### src/rtl/ysyx_22050854_axi_line_master_if.sv
// AXI4 channel bundle between ysyx_22050854_axi_line_master and the SoC port.
// master: the line master (drives AR/AW/W valids, R/B readies).
// slave:  the memory-side model or interconnect.
interface ysyx_22050854_axi_line_master_if;
  // AR channel
  logic        arvalid;
  logic        arready;
  logic [31:0] araddr;
  logic [3:0]  arid;
  logic [7:0]  arlen;
  logic [2:0]  arsize;
  logic [1:0]  arburst;
  // R channel
  logic        rvalid;
  logic        rready;
  logic [63:0] rdata;
  logic [1:0]  rresp;
  logic [3:0]  rid;
  logic        rlast;
  // AW channel
  logic        awvalid;
  logic        awready;
  logic [31:0] awaddr;
  logic [3:0]  awid;
  logic [7:0]  awlen;
  logic [2:0]  awsize;
  logic [1:0]  awburst;
  // W channel
  logic        wvalid;
  logic        wready;
  logic [63:0] wdata;
  logic [7:0]  wstrb;
  logic        wlast;
  // B channel
  logic        bvalid;
  logic        bready;
  logic [1:0]  bresp;
  logic [3:0]  bid;

  modport master (
    output arvalid, araddr, arid, arlen, arsize, arburst,
    input  arready,
    input  rvalid, rdata, rresp, rid, rlast,
    output rready,
    output awvalid, awaddr, awid, awlen, awsize, awburst,
    input  awready,
    output wvalid, wdata, wstrb, wlast,
    input  wready,
    input  bvalid, bresp, bid,
    output bready
  );

  modport slave (
    input  arvalid, araddr, arid, arlen, arsize, arburst,
    output arready,
    output rvalid, rdata, rresp, rid, rlast,
    input  rready,
    input  awvalid, awaddr, awid, awlen, awsize, awburst,
    output awready,
    input  wvalid, wdata, wstrb, wlast,
    output wready,
    output bvalid, bresp, bid,
    input  bready
  );
endinterface

### src/rtl/ysyx_22050854_axi_line_master.sv
// AXI4 line master: converts one cache-side request at a time into a
// 2-beat INCR burst (128-bit line) or a single-beat FIXED transfer (device).
// Optional watchdog: define AXI_LINE_MASTER_TIMEOUT_EN to abort a stuck
// transaction after TIMEOUT_CYCLES cycles without a handshake.
module ysyx_22050854_axi_line_master #(
  parameter int unsigned TIMEOUT_CYCLES = 1024
) (
  input  logic                            clock,
  input  logic                            rst_n,
  input  logic                            req_valid,
  output logic                            req_ready,
  input  logic                            req_write,
  input  logic                            req_line,
  input  logic [31:0]                     req_addr,
  input  logic [3:0]                      req_id,
  input  logic [127:0]                    req_wdata,
  input  logic [7:0]                      req_wstrb,
  output logic                            resp_valid,
  output logic [127:0]                    resp_rdata,
  output logic                            resp_err,
  ysyx_22050854_axi_line_master_if.master axi
);

  typedef enum logic [2:0] {
    ST_IDLE,
    ST_AR,
    ST_R,
    ST_AW,
    ST_W,
    ST_B,
    ST_RESP
  } state_t;

  state_t state_q, state_d;

  // Latched request context
  logic         line_q,  line_d;
  logic [127:0] wbuf_q,  wbuf_d;
  logic [7:0]   wmask_q, wmask_d;
  logic [127:0] rbuf_q,  rbuf_d;
  logic         err_q,   err_d;
  logic         beat_q,  beat_d;

  // Registered AXI outputs
  logic        arvalid_q, arvalid_d;
  logic [31:0] araddr_q,  araddr_d;
  logic [3:0]  arid_q,    arid_d;
  logic [7:0]  arlen_q,   arlen_d;
  logic [2:0]  arsize_q,  arsize_d;
  logic [1:0]  arburst_q, arburst_d;
  logic        rready_q,  rready_d;
  logic        awvalid_q, awvalid_d;
  logic [31:0] awaddr_q,  awaddr_d;
  logic [3:0]  awid_q,    awid_d;
  logic [7:0]  awlen_q,   awlen_d;
  logic [2:0]  awsize_q,  awsize_d;
  logic [1:0]  awburst_q, awburst_d;
  logic        wvalid_q,  wvalid_d;
  logic [63:0] wdata_q,   wdata_d;
  logic [7:0]  wstrb_q,   wstrb_d;
  logic        wlast_q,   wlast_d;
  logic        bready_q,  bready_d;

  // Registered response outputs
  logic         resp_valid_q, resp_valid_d;
  logic [127:0] resp_rdata_q, resp_rdata_d;
  logic         resp_err_q,   resp_err_d;

  // Request-derived burst shape
  logic [31:0] addr_sel;
  logic [7:0]  len_sel;
  logic [1:0]  burst_sel;
  logic        r_decerr;
  logic        b_decerr;

  assign addr_sel  = req_line ? {req_addr[31:4], 4'b0000} : req_addr;
  assign len_sel   = req_line ? 8'd1 : 8'd0;
  assign burst_sel = req_line ? 2'b01 : 2'b00;
  assign r_decerr  = (axi.rresp == 2'b11);
  assign b_decerr  = (axi.bresp == 2'b11);

  assign req_ready = (state_q == ST_IDLE);

`ifdef AXI_LINE_MASTER_TIMEOUT_EN
  localparam logic [15:0] WDT_LIMIT = 16'(TIMEOUT_CYCLES - 32'd1);

  logic [15:0] wdt_q, wdt_d;
  logic        hs;
  logic        busy;

  assign hs = (arvalid_q & axi.arready) | (rready_q  & axi.rvalid) |
              (awvalid_q & axi.awready) | (wvalid_q  & axi.wready) |
              (bready_q  & axi.bvalid);
  assign busy = (state_q == ST_AR) || (state_q == ST_R) || (state_q == ST_AW) ||
                (state_q == ST_W)  || (state_q == ST_B);
`else
  logic unused_cfg;
  assign unused_cfg = (TIMEOUT_CYCLES != 32'd0);
`endif

  logic unused_axi;
  assign unused_axi = ^{axi.rlast, axi.rid, axi.bid};

  // Next-state, next-output and datapath update for the transaction FSM
  always_comb begin
    state_d      = state_q;
    line_d       = line_q;
    wbuf_d       = wbuf_q;
    wmask_d      = wmask_q;
    rbuf_d       = rbuf_q;
    err_d        = err_q;
    beat_d       = beat_q;
    arvalid_d    = arvalid_q;
    araddr_d     = araddr_q;
    arid_d       = arid_q;
    arlen_d      = arlen_q;
    arsize_d     = arsize_q;
    arburst_d    = arburst_q;
    rready_d     = rready_q;
    awvalid_d    = awvalid_q;
    awaddr_d     = awaddr_q;
    awid_d       = awid_q;
    awlen_d      = awlen_q;
    awsize_d     = awsize_q;
    awburst_d    = awburst_q;
    wvalid_d     = wvalid_q;
    wdata_d      = wdata_q;
    wstrb_d      = wstrb_q;
    wlast_d      = wlast_q;
    bready_d     = bready_q;
    resp_valid_d = 1'b0;
    resp_rdata_d = '0;
    resp_err_d   = 1'b0;

    unique case (state_q)
      ST_IDLE: begin
        if (req_valid) begin
          line_d  = req_line;
          wbuf_d  = req_wdata;
          wmask_d = req_wstrb;
          rbuf_d  = '0;
          err_d   = 1'b0;
          beat_d  = 1'b0;
          if (req_write) begin
            state_d   = ST_AW;
            awvalid_d = 1'b1;
            awaddr_d  = addr_sel;
            awid_d    = req_id;
            awlen_d   = len_sel;
            awsize_d  = 3'd3;
            awburst_d = burst_sel;
          end else begin
            state_d   = ST_AR;
            arvalid_d = 1'b1;
            araddr_d  = addr_sel;
            arid_d    = req_id;
            arlen_d   = len_sel;
            arsize_d  = 3'd3;
            arburst_d = burst_sel;
          end
        end
      end

      ST_AR: begin
        if (axi.arready) begin
          arvalid_d = 1'b0;
          rready_d  = 1'b1;
          state_d   = ST_R;
        end
      end

      ST_R: begin
        if (axi.rvalid && rready_q) begin
          rbuf_d = beat_q ? {axi.rdata, rbuf_q[63:0]} : {rbuf_q[127:64], axi.rdata};
          err_d  = err_q | r_decerr;
          // Completion is counted by beats, not by rlast
          if (!line_q || beat_q) begin
            rready_d     = 1'b0;
            state_d      = ST_RESP;
            resp_valid_d = 1'b1;
            resp_rdata_d = rbuf_d;
            resp_err_d   = err_d;
          end else begin
            beat_d = 1'b1;
          end
        end
      end

      ST_AW: begin
        if (axi.awready) begin
          awvalid_d = 1'b0;
          wvalid_d  = 1'b1;
          wdata_d   = wbuf_q[63:0];
          wstrb_d   = line_q ? 8'hff : wmask_q;
          wlast_d   = !line_q;
          state_d   = ST_W;
        end
      end

      ST_W: begin
        if (axi.wready) begin
          if (wlast_q) begin
            wvalid_d = 1'b0;
            bready_d = 1'b1;
            state_d  = ST_B;
          end else begin
            wdata_d = wbuf_q[127:64];
            wlast_d = 1'b1;
          end
        end
      end

      ST_B: begin
        if (axi.bvalid) begin
          bready_d     = 1'b0;
          state_d      = ST_RESP;
          resp_valid_d = 1'b1;
          resp_err_d   = err_q | b_decerr;
        end
      end

      ST_RESP: begin
        state_d = ST_IDLE;
      end

      default: begin
        state_d = ST_IDLE;
      end
    endcase

`ifdef AXI_LINE_MASTER_TIMEOUT_EN
    // Watchdog overrides the FSM; counter is zero outside busy states
    wdt_d = '0;
    if (busy && !hs) begin
      if (wdt_q == WDT_LIMIT) begin
        arvalid_d    = 1'b0;
        rready_d     = 1'b0;
        awvalid_d    = 1'b0;
        wvalid_d     = 1'b0;
        bready_d     = 1'b0;
        state_d      = ST_RESP;
        resp_valid_d = 1'b1;
        resp_rdata_d = '0;
        resp_err_d   = 1'b1;
      end else begin
        wdt_d = wdt_q + 16'd1;
      end
    end
`endif
  end

  // State, context and registered outputs
  always_ff @(posedge clock or negedge rst_n) begin
    if (!rst_n) begin
      state_q      <= ST_IDLE;
      line_q       <= 1'b0;
      wbuf_q       <= '0;
      wmask_q      <= '0;
      rbuf_q       <= '0;
      err_q        <= 1'b0;
      beat_q       <= 1'b0;
      arvalid_q    <= 1'b0;
      araddr_q     <= '0;
      arid_q       <= '0;
      arlen_q      <= '0;
      arsize_q     <= '0;
      arburst_q    <= '0;
      rready_q     <= 1'b0;
      awvalid_q    <= 1'b0;
      awaddr_q     <= '0;
      awid_q       <= '0;
      awlen_q      <= '0;
      awsize_q     <= '0;
      awburst_q    <= '0;
      wvalid_q     <= 1'b0;
      wdata_q      <= '0;
      wstrb_q      <= '0;
      wlast_q      <= 1'b0;
      bready_q     <= 1'b0;
      resp_valid_q <= 1'b0;
      resp_rdata_q <= '0;
      resp_err_q   <= 1'b0;
    end else begin
      state_q      <= state_d;
      line_q       <= line_d;
      wbuf_q       <= wbuf_d;
      wmask_q      <= wmask_d;
      rbuf_q       <= rbuf_d;
      err_q        <= err_d;
      beat_q       <= beat_d;
      arvalid_q    <= arvalid_d;
      araddr_q     <= araddr_d;
      arid_q       <= arid_d;
      arlen_q      <= arlen_d;
      arsize_q     <= arsize_d;
      arburst_q    <= arburst_d;
      rready_q     <= rready_d;
      awvalid_q    <= awvalid_d;
      awaddr_q     <= awaddr_d;
      awid_q       <= awid_d;
      awlen_q      <= awlen_d;
      awsize_q     <= awsize_d;
      awburst_q    <= awburst_d;
      wvalid_q     <= wvalid_d;
      wdata_q      <= wdata_d;
      wstrb_q      <= wstrb_d;
      wlast_q      <= wlast_d;
      bready_q     <= bready_d;
      resp_valid_q <= resp_valid_d;
      resp_rdata_q <= resp_rdata_d;
      resp_err_q   <= resp_err_d;
    end
  end

`ifdef AXI_LINE_MASTER_TIMEOUT_EN
  // Watchdog counter register
  always_ff @(posedge clock or negedge rst_n) begin
    if (!rst_n) begin
      wdt_q <= '0;
    end else begin
      wdt_q <= wdt_d;
    end
  end
`endif

  assign axi.arvalid = arvalid_q;
  assign axi.araddr  = araddr_q;
  assign axi.arid    = arid_q;
  assign axi.arlen   = arlen_q;
  assign axi.arsize  = arsize_q;
  assign axi.arburst = arburst_q;
  assign axi.rready  = rready_q;
  assign axi.awvalid = awvalid_q;
  assign axi.awaddr  = awaddr_q;
  assign axi.awid    = awid_q;
  assign axi.awlen   = awlen_q;
  assign axi.awsize  = awsize_q;
  assign axi.awburst = awburst_q;
  assign axi.wvalid  = wvalid_q;
  assign axi.wdata   = wdata_q;
  assign axi.wstrb   = wstrb_q;
  assign axi.wlast   = wlast_q;
  assign axi.bready  = bready_q;

  assign resp_valid = resp_valid_q;
  assign resp_rdata = resp_rdata_q;
  assign resp_err   = resp_err_q;

endmodule

### src/flat_wrapper.sv
// flat-port wrapper written by rule: the top's interface ports become plain ports
module ysyx_22050854_axi_line_master_flat 
#(
  parameter int unsigned TIMEOUT_CYCLES = 1024
)
  (clock, rst_n, req_valid, req_ready, req_write, req_line, req_addr, req_id, req_wdata, req_wstrb, resp_valid, resp_rdata, resp_err, axi_arvalid, axi_araddr, axi_arid, axi_arlen, axi_arsize, axi_arburst, axi_arready, axi_rvalid, axi_rdata, axi_rresp, axi_rid, axi_rlast, axi_rready, axi_awvalid, axi_awaddr, axi_awid, axi_awlen, axi_awsize, axi_awburst, axi_awready, axi_wvalid, axi_wdata, axi_wstrb, axi_wlast, axi_wready, axi_bvalid, axi_bresp, axi_bid, axi_bready);
  ysyx_22050854_axi_line_master_if axi_i ();
  input  logic clock;
  input  logic rst_n;
  input  logic req_valid;
  output logic req_ready;
  input  logic req_write;
  input  logic req_line;
  input  logic [31:0] req_addr;
  input  logic [3:0] req_id;
  input  logic [127:0] req_wdata;
  input  logic [7:0] req_wstrb;
  output logic resp_valid;
  output logic [127:0] resp_rdata;
  output logic resp_err;
  output wire logic [$bits(axi_i.arvalid)-1:0] axi_arvalid;
  output wire logic [$bits(axi_i.araddr)-1:0] axi_araddr;
  output wire logic [$bits(axi_i.arid)-1:0] axi_arid;
  output wire logic [$bits(axi_i.arlen)-1:0] axi_arlen;
  output wire logic [$bits(axi_i.arsize)-1:0] axi_arsize;
  output wire logic [$bits(axi_i.arburst)-1:0] axi_arburst;
  input wire logic [$bits(axi_i.arready)-1:0] axi_arready;
  input wire logic [$bits(axi_i.rvalid)-1:0] axi_rvalid;
  input wire logic [$bits(axi_i.rdata)-1:0] axi_rdata;
  input wire logic [$bits(axi_i.rresp)-1:0] axi_rresp;
  input wire logic [$bits(axi_i.rid)-1:0] axi_rid;
  input wire logic [$bits(axi_i.rlast)-1:0] axi_rlast;
  output wire logic [$bits(axi_i.rready)-1:0] axi_rready;
  output wire logic [$bits(axi_i.awvalid)-1:0] axi_awvalid;
  output wire logic [$bits(axi_i.awaddr)-1:0] axi_awaddr;
  output wire logic [$bits(axi_i.awid)-1:0] axi_awid;
  output wire logic [$bits(axi_i.awlen)-1:0] axi_awlen;
  output wire logic [$bits(axi_i.awsize)-1:0] axi_awsize;
  output wire logic [$bits(axi_i.awburst)-1:0] axi_awburst;
  input wire logic [$bits(axi_i.awready)-1:0] axi_awready;
  output wire logic [$bits(axi_i.wvalid)-1:0] axi_wvalid;
  output wire logic [$bits(axi_i.wdata)-1:0] axi_wdata;
  output wire logic [$bits(axi_i.wstrb)-1:0] axi_wstrb;
  output wire logic [$bits(axi_i.wlast)-1:0] axi_wlast;
  input wire logic [$bits(axi_i.wready)-1:0] axi_wready;
  input wire logic [$bits(axi_i.bvalid)-1:0] axi_bvalid;
  input wire logic [$bits(axi_i.bresp)-1:0] axi_bresp;
  input wire logic [$bits(axi_i.bid)-1:0] axi_bid;
  output wire logic [$bits(axi_i.bready)-1:0] axi_bready;
  assign axi_arvalid = axi_i.arvalid;
  assign axi_araddr = axi_i.araddr;
  assign axi_arid = axi_i.arid;
  assign axi_arlen = axi_i.arlen;
  assign axi_arsize = axi_i.arsize;
  assign axi_arburst = axi_i.arburst;
  assign axi_i.arready = axi_arready;
  assign axi_i.rvalid = axi_rvalid;
  assign axi_i.rdata = axi_rdata;
  assign axi_i.rresp = axi_rresp;
  assign axi_i.rid = axi_rid;
  assign axi_i.rlast = axi_rlast;
  assign axi_rready = axi_i.rready;
  assign axi_awvalid = axi_i.awvalid;
  assign axi_awaddr = axi_i.awaddr;
  assign axi_awid = axi_i.awid;
  assign axi_awlen = axi_i.awlen;
  assign axi_awsize = axi_i.awsize;
  assign axi_awburst = axi_i.awburst;
  assign axi_i.awready = axi_awready;
  assign axi_wvalid = axi_i.wvalid;
  assign axi_wdata = axi_i.wdata;
  assign axi_wstrb = axi_i.wstrb;
  assign axi_wlast = axi_i.wlast;
  assign axi_i.wready = axi_wready;
  assign axi_i.bvalid = axi_bvalid;
  assign axi_i.bresp = axi_bresp;
  assign axi_i.bid = axi_bid;
  assign axi_bready = axi_i.bready;
  ysyx_22050854_axi_line_master #(.TIMEOUT_CYCLES(TIMEOUT_CYCLES)) u_core (.clock(clock), .rst_n(rst_n), .req_valid(req_valid), .req_ready(req_ready), .req_write(req_write), .req_line(req_line), .req_addr(req_addr), .req_id(req_id), .req_wdata(req_wdata), .req_wstrb(req_wstrb), .resp_valid(resp_valid), .resp_rdata(resp_rdata), .resp_err(resp_err), .axi(axi_i));
endmodule
### config.mk
export PLATFORM = ihp-sg13g2
export DESIGN_NAME = ysyx_22050854_axi_line_master_flat
export DESIGN_NICKNAME = d
export VERILOG_FILES = /design/src/rtl/ysyx_22050854_axi_line_master_if.sv /design/src/rtl/ysyx_22050854_axi_line_master.sv /design/src/flat_wrapper.sv
export SDC_FILE = /design/constraint.sdc
export NUM_CORES = 1
export LEC_CHECK = 0
export ABC_AREA = 1
export ABC_CLOCK_PERIOD_IN_PS = 1400
export BUFFER_PORTS_ARGS = -buffer_cell sg13g2_buf_2
export CORE_UTILIZATION = 47
export DETAILED_ROUTE_END_ITERATION = 7
export PLACE_DENSITY = 0.77
export SYNTH_ARGS = -nofsm -noshare
export SYNTH_HDL_FRONTEND = slang
export SYNTH_SLANG_ARGS = --single-unit
### constraint.sdc
create_clock -name clock -period 1.4 [get_ports clock]
set_input_delay 0.28 -clock clock [delete_from_list [all_inputs] [get_ports clock]]
set_output_delay 0.28 -clock clock [all_outputs]
set_load 0.02 [all_outputs]
Word-level counts from Yosys, hierarchy flattened
Index checks and enable logic that the tools add are counted.
{"block": "totals", "inputBits": 259, "wordCells": 136, "reg_bits": 572}
{"block": "op_classes", "bitwise_logic": 3, "reduce_logical": 24, "n_eq_ne": 19, "muxes": 62}
{"operator": "2-to-1 mux 128 bit", "n": 6}
{"operator": "case mux 128 bit (2 select lines)", "n": 1}
{"operator": "2-to-1 mux 64 bit", "n": 3}
{"operator": "case mux 64 bit (2 select lines)", "n": 1}
{"operator": "2-to-1 mux 1 bit", "n": 29}
{"operator": "AND reduction 4 bit", "n": 7}
{"operator": "2-to-1 mux 3 bit", "n": 8}
{"operator": "case mux 1 bit (2 select lines)", "n": 10}
{"operator": "case mux 3 bit (6 select lines)", "n": 1}
{"operator": "inequality test 2 bit, second input constant", "n": 8}
{"operator": "AND reduction 3 bit", "n": 4}
{"operator": "nonzero test 2 bit", "n": 6}
{"operator": "2-to-1 mux 8 bit", "n": 1}
{"operator": "inequality test 2 x 1 -> 1 bit, second input constant", "n": 4}
{"operator": "AND reduction 8 bit", "n": 1}
{"operator": "equality test 3 x 2 -> 1 bit, second input constant", "n": 2}
{"operator": "equality test 3 bit, second input constant", "n": 2}
{"operator": "equality test 2 bit, second input constant", "n": 2}
{"operator": "2-to-1 mux 4 bit", "n": 1}
{"operator": "AND reduction 2 bit", "n": 2}
{"operator": "equality test 3 x 1 -> 1 bit, second input constant", "n": 1}
{"operator": "zero test 3 bit", "n": 1}
{"operator": "2-to-1 mux 2 bit", "n": 1}
{"operator": "bitwise OR 1 bit", "n": 2}
{"operator": "other kinds (4)", "n": 4}

Depth between registers and ports, before layout
Gate-level depths: netlist (run 1).
{"block": "logic_depth", "word_depth": 5, "ltp_mapped": 11, "mapped_depth_nobuf": 9}

Least setup slack after synthesis (run 1)
No wires, ideal clock.
{"block": "synth_path", "path_type": "reg-to-reg", "from": "reg u_core.state_q[0]", "to": "reg u_core.wbuf_q[100]", "n_path_buf": 4, "t_required_ns": 1.282, "setup_slack_ns": 0.284, "stages_incl_launch_ff": 8, "arrival_time_ns": 0.998, "cell_sequence": "dfrbpq_1 > buf_8 > nor3_2 > nand2_1 > buf_4 > buf_2 > buf_4 > mux2_1"}
{"block": "synth_via", "elab_chain_cells": 2}
{"item": "from (decl)", "line": "ysyx_22050854_axi_line_master.sv:34", "rtl": "state_t state_q, state_d;"}
{"item": "from (signal assigned)", "line": "ysyx_22050854_axi_line_master.sv:284", "rtl": "state_q <= state_d;"}
{"item": "zero test 3 bit"}
{"item": "via req_ready", "line": "flat_wrapper.sv:11", "rtl": "output logic req_ready;"}
{"item": "AND reduction 2 bit (no line)"}
{"item": "to (signal assigned)", "line": "ysyx_22050854_axi_line_master.sv:286", "rtl": "wbuf_q <= wbuf_d;"}
{"item": "to (decl)", "line": "ysyx_22050854_axi_line_master.sv:38", "rtl": "logic [127:0] wbuf_q, wbuf_d;"}
The timed path passes the listed nets, and every way through them passes these cells.
A chain may end at the register's enable or synchronous reset.

Worst setup path in the final report (run 1)
{"block": "layout_path", "from": "reg u_core.state_q[0]", "to": "reg u_core.rbuf_q[103]"}
{"block": "layout_via", "elab_chain_cells": 3}
{"item": "equality test 3 x 2 -> 1 bit / zero test 3 bit (equally long branches)", "line": "ysyx_22050854_axi_line_master.sv:135", "rtl": "unique case (state_q)"}
{"item": "inequality test 2 x 1 -> 1 bit (no line), or another cell as far along"}
{"item": "AND reduction 3 bit (no line)"}
{"item": "to (signal assigned)", "line": "ysyx_22050854_axi_line_master.sv:288", "rtl": "rbuf_q <= rbuf_d;"}
{"item": "to (decl)", "line": "ysyx_22050854_axi_line_master.sv:40", "rtl": "logic [127:0] rbuf_q, rbuf_d;"}
Several ways; a longest one is shown, not always the timed one.

==> flow_summary.yaml, run 1 <==
placement:
  io_buffer_count: 538
  placed_cell_area_um2: 49390
  hpwl_um: 76780
  post-place-ws_ns: -0.05572
  gp_congestion: 0.6184
global_routing:
  grt_pass1_vias: 19170
  grt_util_all_layers_pct: 10.79
  grt_start_max_net_pins: 17
  antenna_found_initial: 0
  gr-total-overflow: 0
  grt_pass1_wl_um: 143500
detailed_routing:
  ant_nets: 0
  vias: 18590
  drc: 0
  detail_route.wl_per_cell_um: 31.70
  first_pass_iters: 5
  viasPerCell: 6.054
  routed_wl_um: 97330
  drt_iter0_markers: 1238
job:
  max_cap_violations: 0
setup_path:
  cp_num_buf_inv: 5
  arrival_ns: 1.48
  cpMostUsedCell: "buf_1"
  path_max_fanout: 8
  path_cells: "buf_1, nor2_1, nand3_1, buf_4, buf_8, buf_2, buf_1, o21ai_1"
  cp_top_family: "buffers and inverters"
  critPathKind: "flop to flop"
  slowest_delay_ns: 0.22
  startpoint_type: "flop"
  reg2regPathDepth: 8
  cp.required_ns: 1.59
  cp-end-kind: "flop"
  path_depth: 8
  crit_slowest_cell: "dfrbpq_2"
cts:
  clockBufferDepth: 3
  cts_made_buffers: 87
  root_buffer: "buf_16"
  clk_pin_slew_ns: 0.03
  clk_latency_ns: 0.34
  cts.sinks: 554
  hold_buffers: 0
  ctsHtreeMaxLevel: 4
  tritoncts: "built"
yosys:
  synth_area_um2: 43000
  synthCells: 2201
  syn_avg_cell_area_um2: 19.54
  ys_ff_latch: 554
  yosys_warnings: 1
  ys_types: 23
  ys_seq_area_share_pct: 63.11
pwr:
  total_leakage_power_nw: 2721
  powerDensity_nw_per_um2: 1126
  ir_drop_v: 0.02344
timing:
  setup_violations: 0
  final_max_slew_viol_count: 0
  setup_ws_ns: 0.1080
  fin_crit_sh_pct: 92.29
  drv_fanout: 1
  tightest_slew_ns: 0.3549
  hold_viol: 0
  fmax_mhz: 774.0
  skew_ns: 0.01064
  slew_headroom_pct: 85.85
  period_needed_ns: 1.292
  grt_setup_unrepaired: "no"
worst_hold_path:
  hp-class: "input port to flop"
  holdPathStages: 2
cells_and_area:
  diodes: 0
  seqCellArea_um2: 27150
  multi_input_area_um2: 13210
  drive_above_1_share_pct: 25.64
  nFillCells: 4326
  area_delta_synth_final_pct: 25.42
  nets: 3320
  final_area_um2: 53930
floorplan:
  dieHeight_um: 337.5
  core_area_um2: 90160
  ioPinCount: 566
  start_util_pct: 47.70
  dieArea_um2: 113900
  die_x_um: 337.5
  num_rows: 79
  nWellTaps: 0
run_status:
  violations: "fanout limit"
  status: "complete, but fails checks"
==> per-stage QoR <==
step	util, %	setup TNS [ns]	cells	power [W]	hold WS [ns]
after floorplan	-	0	2218	0.04029	0.2645
after global placement	54.72	0	2960	0.04491	0.2741
after detailed placement	54.78	-0.5097	2968	0.04554	0.2791
after CTS	59.78	-0.005547	3070	0.06074	0.03561
after global routing	59.82	0	3070	0.06307	0.007892
final	59.82	0	3070	0.06070	0.1007
==> flip-flops by register name (all words and copies together) (netlist names), 3 cells and up <==
| register | cells |
|---|---|
| u_core.rbuf_q | 128 |
| u_core.resp_rdata | 128 |
| u_core.wbuf_q | 128 |
| u_core.axi.wdata | 64 |
| u_core.axi.araddr | 32 |
| u_core.axi.awaddr | 32 |
| u_core.axi.wstrb | 8 |
| u_core.wmask_q | 8 |
| u_core.axi.arid | 4 |
| u_core.axi.awid | 4 |
| u_core.state_q | 3 |
==> final cells by class <==
| cell class | instances | area share [%] |
|---|---|---|
| inverters | 66 | 0.6695 |
| tie cells | 18 | 0.2422 |
| clock buffers | 98 | 8.242 |
| repair buffers | 933 | 16.01 |
| multi-input cells | 1401 | 24.50 |
| flip-flops and latches | 554 | 50.33 |
==> final timing paths <==
kind | to | slack [ns] | startpoint
max | u_core.rbuf_q[103] | 0.11 | u_core.state_q[0]
min | u_core.beat_q | 0.10 | req_valid
max reg2reg | u_core.rbuf_q[103] | 0.11 | u_core.state_q[0]
min reg2reg | u_core.rbuf_q[122] | 0.28 | u_core.rbuf_q[122]
max in group asynchronous | u_core.axi.wdata[27] | 0.42 | rst_n
min in group asynchronous | u_core.resp_rdata[84] | 0.38 | rst_n
==> cell usage after synthesis (all sizes together) <==
| library cell | instances | area [um2] |
|---|---|---|
| dfrbpq | 554 | 27140 |
| o21ai | 287 | 2604 |
| nand2 | 216 | 1575 |
| nor2 | 213 | 1571 |
| a21oi | 202 | 1833 |
| nand2b | 196 | 1778 |
| buf | 179 | 2288 |
| mux2 | 135 | 2449 |
| nor2b | 129 | 1170 |
| inv | 66 | 361.1 |
| nand3 | 16 | 145.2 |
| nor3 | 3 | 34.47 |
| nand3b | 2 | 25.40 |
| a22oi | 1 | 10.85 |
| nand4 | 1 | 10.89 |
| tielo | 1 | 7.258 |
==> where the power goes <==
part           switching (W)  internal [W]  total, W
sequential           0.00201        0.0288    0.0308
clock                0.00481        0.0102    0.0150
combinational        0.00824       0.00670    0.0149
total                 0.0151        0.0456    0.0607
==> per-layer routing <==
metal   routed length [um]  track usage (%)  up-vias
Metal1                   -                -     9384
Metal4                3161           0.3413        0
Metal3               40020            16.13      430
Metal5                   0                0        -
Metal2               54140            27.80     8772
==> cell families after synthesis <==
| group | synth area share (%) |
|---|---|
| buf+inv | 6.160 |
| mux | 5.696 |
| flops | 63.11 |
| simple gates | 14.67 |
| compound gates | 10.34 |
| other cells | 0.01688 |
==> what timing repair did <==
action                                 in CTS  in global routing
setup endpoints to repair                  17                145
pin swaps                                   1                  1
endpoints found under the hold margin       0                  0
setup buffers                               4                  0
cloned                                      0                  0
resized for setup                           3                 18
==> placed cells by master, fill, tap and decap left out <==
master	n
a21oi_1	202
dfrbpq_2	3
buf_4	26
nor2_1	206
inv_1	65
o21ai_1	287
dfrbpq_1	551
inv_2	1
buf_1	259
a22oi_1	1
tielo	18
buf_2	615
buf_8	32
nand3_1	16
buf_16	99
nor3_2	2
nor2b_1	129
nor2_2	7
nor3_1	1
mux2_1	135
nand2b_1	196
nand2_1	214
nand3b_1	2
nand2_2	2
nand4_1	1
No activity file was read; power rests on OpenSTA's default activity.
==> run 2, diff against run 1 <==
Settings changed: ABC_CLOCK_PERIOD_IN_PS 1400 to 1100, MAX_ROUTING_LAYER set to Metal4, PLACE_DENSITY 0.77 to 0.8.
Clock period 1.4 ns to 1.1 ns, I/O delays scaled along.
==> run 2 against run 1 <==
Effect of this change: critical endpoint is now u_core.wbuf_q[108]; the flow finishes with violations (fanout limit, setup timing); die area stayed put; critical path type unchanged; via count is 19% higher; first-iteration DRC count is 76% higher; global-route usage is 5.4 points higher.
==> flow_summary.yaml, run 2 (same netlist as run 1, synthesis figures left out) <==
run_status:
  status: "complete, but fails checks"
  violations: "fanout limit, setup timing"
floorplan:
  die_x_um: 337.5
  dieHeight_um: 337.5
  num_rows: 79
  start_util_pct: 47.70
  core_area_um2: 90160
  nWellTaps: 0
  dieArea_um2: 113900
  ioPinCount: 566
pwr:
  p_comb_share_pct: 31.8
  intPower_w: 0.06401
  powerDensity_nw_per_um2: 1379
  clockPowerShare_pct: 22.4
  pwr-share-seq_pct: 45.8
  ir_drop_v: 0.01609
  total_leakage_power_nw: 2425
  switching_share_pct: 26.14
  switchingPower_w: 0.02266
setup_path:
  r2r_setup_slack_ns: -0.31
  cp-end-kind: "flop"
  cp.required_ns: 1.31
  cpMostUsedCell: "buf_8"
  reg2regPathDepth: 11
  arrival_ns: 1.62
  path_cells: "buf_8, buf_2, nor3_2, buf_1, buf_2, nand2_2, buf_8, buf_1, buf_16, buf_8, mux2_1"
  r2r-end: "u_core.wbuf_q[108]"
  path_max_fanout: 8
  slowest_delay_ns: 0.20
  critPathKind: "flop to flop"
  startpoint_type: "flop"
  crit-reg2reg-launch: "u_core.state_q[2]"
  crit_slowest_cell: "dfrbpq_2"
global_routing:
  antenna_found_initial: 0
  grt_start_max_net_pins: 17
  grt_pass1_wl_um: 155300
  top_usage_layer: "Metal2"
  grtUsagemetal4_pct: 0.7494
  grt_pass1_vias: 20340
  grt_use_metal2_pct: 31.20
  gr-usage-metal3_pct: 16.46
  gr-total-overflow: 0
  grt_util_all_layers_pct: 16.16
placement:
  dp_cells: 3109
  gp_congestion: 0.8017
  io_buffer_count: 538
  hpwl_um: 80520
  post-place-ws_ns: -0.3148
detailed_routing:
  viasPerCell: 6.392
  drc: 0
  first_pass_iters: 5
  vias: 22100
  routed_wl_um: 121600
  drt_iter0_markers: 2175
  detail_route.wl_per_cell_um: 35.17
  ant_nets: 0
cts:
  tritoncts: "built"
  ctsHtreeMaxLevel: 4
  clk_pin_slew_ns: 0.03
  cts_made_buffers: 87
  root_buffer: "buf_16"
  clockBufferDepth: 3
  cts.sinks: 554
  clk_latency_ns: 0.34
timing:
  hold_slack_ns: 0.1000
  fin_crit_sh_pct: 128.1
  hold_viol: 0
  skew_ns: 0.01696
  setup_ws_ns: -0.3091
  tightest_slew_ns: 0.2766
  slew_headroom_pct: 88.97
  period_needed_ns: 1.409
  fmax_mhz: 709.6
  setup_violations: 622
  drv_fanout: 1
  grt_setup_unrepaired: "yes"
  final_max_slew_viol_count: 0
cells_and_area:
  stdcell_count: 3458
  multi_input_area_um2: 13600
  final_common_cell: "buf_2"
  nFillCells: 3506
  final_cell_mix: "633 x buf_2, 551 x dfrbpq_1, 287 x o21ai_1, 260 x buf_1, 200 x a21oi_1"
  seqCellArea_um2: 27150
  diodes: 0
  drive_above_1_share_pct: 31.69
  nets: 3708
  area_delta_synth_final_pct: 46.13
worst_hold_path:
  hp-class: "input port to flop"
  hold_start: "req_wdata[30]"
  holdPathEnd: "u_core.wbuf_q[30]"
  holdPathStages: 2
job:
  max_cap_violations: 0
[run 2: area by class of cell]
cell class,count,area share [%]
repair buffers,1321,27.29
flip-flops and latches,554,43.20
tie cells,18,0.2079
inverters,66,0.5890
multi-input cells,1401,21.65
clock buffers,98,7.074
[run 2: layer usage]
| metal | wire length (um) | vias to the layer above |
|---|---|---|
| Metal1 | - | 10180 |
| Metal2 | 67290 | 10620 |
| Metal3 | 43380 | 1310 |
| Metal4 | 10940 | 0 |
| Metal5 | 0 | - |
[run 2: critical path, delay by kind of cell, from the launching register on]
kind | cells | cell delay [ns]
AND/OR/NAND/NOR | 2 | 0.18
flip-flops | 1 | 0.20
multiplexers | 1 | 0.18
buffers and inverters | 8 | 0.72
[run 2: power groups by stage]
stage          Sequential (W)  Clock, W  Combinational [W]
5_1_grt                0.0401    0.0202             0.0293
4_1_cts                0.0393    0.0192             0.0252
3_3_place_gp           0.0392         0             0.0205
3_5_place_dp           0.0394         0             0.0213
2_1_floorplan          0.0400         0             0.0113
6_report               0.0397    0.0194             0.0276
[run 2: what timing repair did]
action,4_1_cts,5_1_grt
resized for setup,217,129
setup buffers,44,29
hold buffers,6,181
hold endpoints to repair,7,223
endpoints found under the setup margin,514,710
pin swaps,84,37
[run 2: worst max path at each step]
stage,start,end,cells past startpoint
after floorplan,u_core.state_q[1],u_core.wbuf_q[100],7
after global placement,axi_rvalid,u_core.rbuf_q[43],9
after detailed placement,u_core.state_q[1],u_core.rbuf_q[32],11
after CTS,u_core.state_q[1],u_core.rbuf_q[82],10
after global routing,u_core.state_q[1],u_core.rbuf_q[82],11
final,u_core.state_q[2],u_core.wbuf_q[108],11
[run 2: per-stage QoR]
| step | setup TNS, ns | util [%] | area [um2] | power (W) |
|---|---|---|---|---|
| floorplan | -1.261 | - | 43140 | 0.05129 |
| global placement | -28.02 | 57.64 | 51970 | 0.05965 |
| detailed placement | -46.30 | 57.69 | 52020 | 0.06064 |
| CTS | -32.32 | 65.40 | 58960 | 0.08367 |
| global route | -124.54 | 69.70 | 62840 | 0.08955 |
| finish | -89.70 | 69.70 | 62840 | 0.08667 |
==> run 3, diff against run 2 <==
Settings changed: BUFFER_PORTS_ARGS -buffer_cell sg13g2_buf_2 to -buffer_cell sg13g2_buf_4, PLACE_DENSITY 0.8 to 0.72.
==> run 3 against run 2 <==
Effect of this change: the run still ends with fanout limit, setup timing unresolved; fmax is 9.4% higher; clock skew grew 0.0051 ns; via count is 10% lower; critical endpoint is now u_core.axi.araddr[19]; first-iteration DRC count fell by 46%; worst hold slack worse by 0.037 ns; count of clock-buffer cells in the layout is the same; non-clock buffer count fell by 167; global-route usage shrank 0.34 points; utilization up 2.1 points; critical path type unchanged; sequential share of layout area down 1.2 points; clock power barely moved.
==> flow_summary.yaml, run 3 (same netlist as run 1, synthesis figures left out) <==
cells_and_area:
  area_delta_synth_final_pct: 50.48
  final_cell_mix: "587 x buf_4, 551 x dfrbpq_1, 287 x o21ai_1, 262 x buf_1, 207 x buf_16"
  nets: 3541
  drive_above_1_share_pct: 36.49
  diodes: 0
  final_common_cell: "buf_4"
  nFillCells: 3493
setup_path:
  startpoint_type: "flop"
  arrival_ns: 1.51
  cp.required_ns: 1.32
  path_cells: "buf_1, nor3_2, buf_1, nand2_2, nor2_2, buf_8, buf_16, buf_16, buf_8, nor2_1, a21oi_1"
  path_max_fanout: 6
  slowest_delay_ns: 0.21
  cp-end-kind: "flop"
  cp_top_family: "buffers and inverters"
  crit-reg2reg-launch: "u_core.state_q[1]"
  cp_num_buf_inv: 6
  startpoint: "u_core.state_q[1]"
  crit_slowest_cell: "dfrbpq_2"
  critPathKind: "flop to flop"
detailed_routing:
  first_pass_iters: 4
  vias: 19870
  detail_route.wl_per_cell_um: 33.20
  drt_iter0_markers: 1181
  viasPerCell: 6.038
  routed_wl_um: 109300
  drc: 0
  ant_nets: 0
worst_hold_path:
  hp-class: "input port to flop"
  hold_start: "req_wdata[63]"
global_routing:
  grtUsagemetal4_pct: 0.3042
  gr-total-overflow: 0
  top_usage_layer: "Metal2"
  grt_util_all_layers_pct: 15.83
  grt_start_max_net_pins: 17
  grt_pass1_wl_um: 151900
  gr-usage-metal3_pct: 17.52
  grt_pass1_vias: 19990
  grt_use_metal2_pct: 29.24
  antenna_found_initial: 0
floorplan:
  ioPinCount: 566
  start_util_pct: 47.70
  dieArea_um2: 113900
  nWellTaps: 0
  dieHeight_um: 337.5
  core_area_um2: 90160
  num_rows: 79
  die_x_um: 337.5
timing:
  grt_setup_unrepaired: "yes"
  period_needed_ns: 1.288
  tightest_slew_ns: 0.2416
  fmax_mhz: 776.4
  setup_violations: 520
  slew_headroom_pct: 90.37
  hold_viol: 0
  drv_fanout: 1
  setup_ws_ns: -0.1879
  final_max_slew_viol_count: 0
  skew_ns: 0.02204
  fin_crit_sh_pct: 117.1
pwr:
  p_total_w: 0.08984
  powerDensity_nw_per_um2: 1388
  ir_drop_v: 0.07099
  total_leakage_power_nw: 2351
cts:
  clk_latency_ns: 0.35
  tritoncts: "built"
  clk_pin_slew_ns: 0.02
  clockBufferDepth: 3
  cts.sinks: 554
  ctsHtreeMaxLevel: 4
  root_buffer: "buf_16"
  cts_made_buffers: 87
run_status:
  violations: "fanout limit, setup timing"
  status: "complete, but fails checks"
job:
  max_cap_violations: 0
placement:
  post-place-ws_ns: -0.3099
  gp_congestion: 0.7922
  io_buffer_count: 538
  hpwl_um: 81200
==> run 3: cell types whose count changed in the layout (fill, tap and decap cells not counted), sizes merged <==
cell,previous run,this run
buf,1232,1237
dlygate4sd3,187,15
==> run 3: through the flow <==
step	area, um2	hold slack [ns]	TNS, ns	instances	utilization [%]
floorplan	43140	0.2645	-1.261	2218	-
global placement	54580	0.2746	-22.70	3097	60.54
detailed placement	54610	0.2774	-42.00	3101	60.57
CTS	60730	0.005761	-4.369	3229	67.36
global route	64710	0.002203	-72.75	3291	71.78
finish	64710	0.06351	-44.23	3291	71.78
==> run 3: worst min-delay path: cells and delay by family <==
| family | cells | cell delay [ns] |
|---|---|---|
| buf+inv | 1 | 0.06 |
| compound gates | 1 | 0.03 |
| simple gates | 1 | 0.06 |
==> run 3: area by class of cell <==
cell class              instances  area, um2  share of cell area, %
tie cells                      18      130.6                 0.2019
multi-input cells            1401      14020                  21.67
repair buffers               1154      18590                  28.72
flip-flops and latches        554      27150                  41.95
inverters                      66      381.0                 0.5888
clock buffers                  98       4445                  6.869
==> run 3: per-layer routing <==
metal / up-vias / share of wire, % / routed length [um]
Metal3: 573 / 40 / 43960
Metal5: - / 0 / 0
Metal4: 0 / 3.8 / 4187
Metal1: 9875 / - / -
Metal2: 9424 / 56 / 61110
==> run 3: timing repair <==
| action | CTS | global route |
|---|---|---|
| pin swaps | 49 | 50 |
| hold buffers | 0 | 15 |
| resized for setup | 185 | 360 |
| hold endpoints to repair | 0 | 27 |
| setup buffers | 33 | 48 |
| gates cloned | 0 | 0 |
| endpoints found under the setup margin | 498 | 456 |
==> run 3: power breakdown <==
| part | switching, W | internal [W] | total, W |
|---|---|---|---|
| Sequential | 0.00294 | 0.0367 | 0.0396 |
| Clock | 0.00622 | 0.0129 | 0.0191 |
| Combinational | 0.0131 | 0.0180 | 0.0311 |
| Total | 0.0223 | 0.0676 | 0.0898 |
==> run 3: path summary, 6_finish.rpt <==
check | endpoint | slack, ns | cells after the start
max in group asynchronous | u_core.axi.awid[0] | 0.45 | 4
worst min register to register | u_core.axi.bready | 0.28 | 2
worst min-delay path | u_core.wbuf_q[63] | 0.06 | 3
min in group asynchronous | u_core.axi.awaddr[26] | 0.25 | 2
worst max register to register | u_core.axi.araddr[19] | -0.19 | 11
worst max-delay path | u_core.axi.araddr[19] | -0.19 | 11
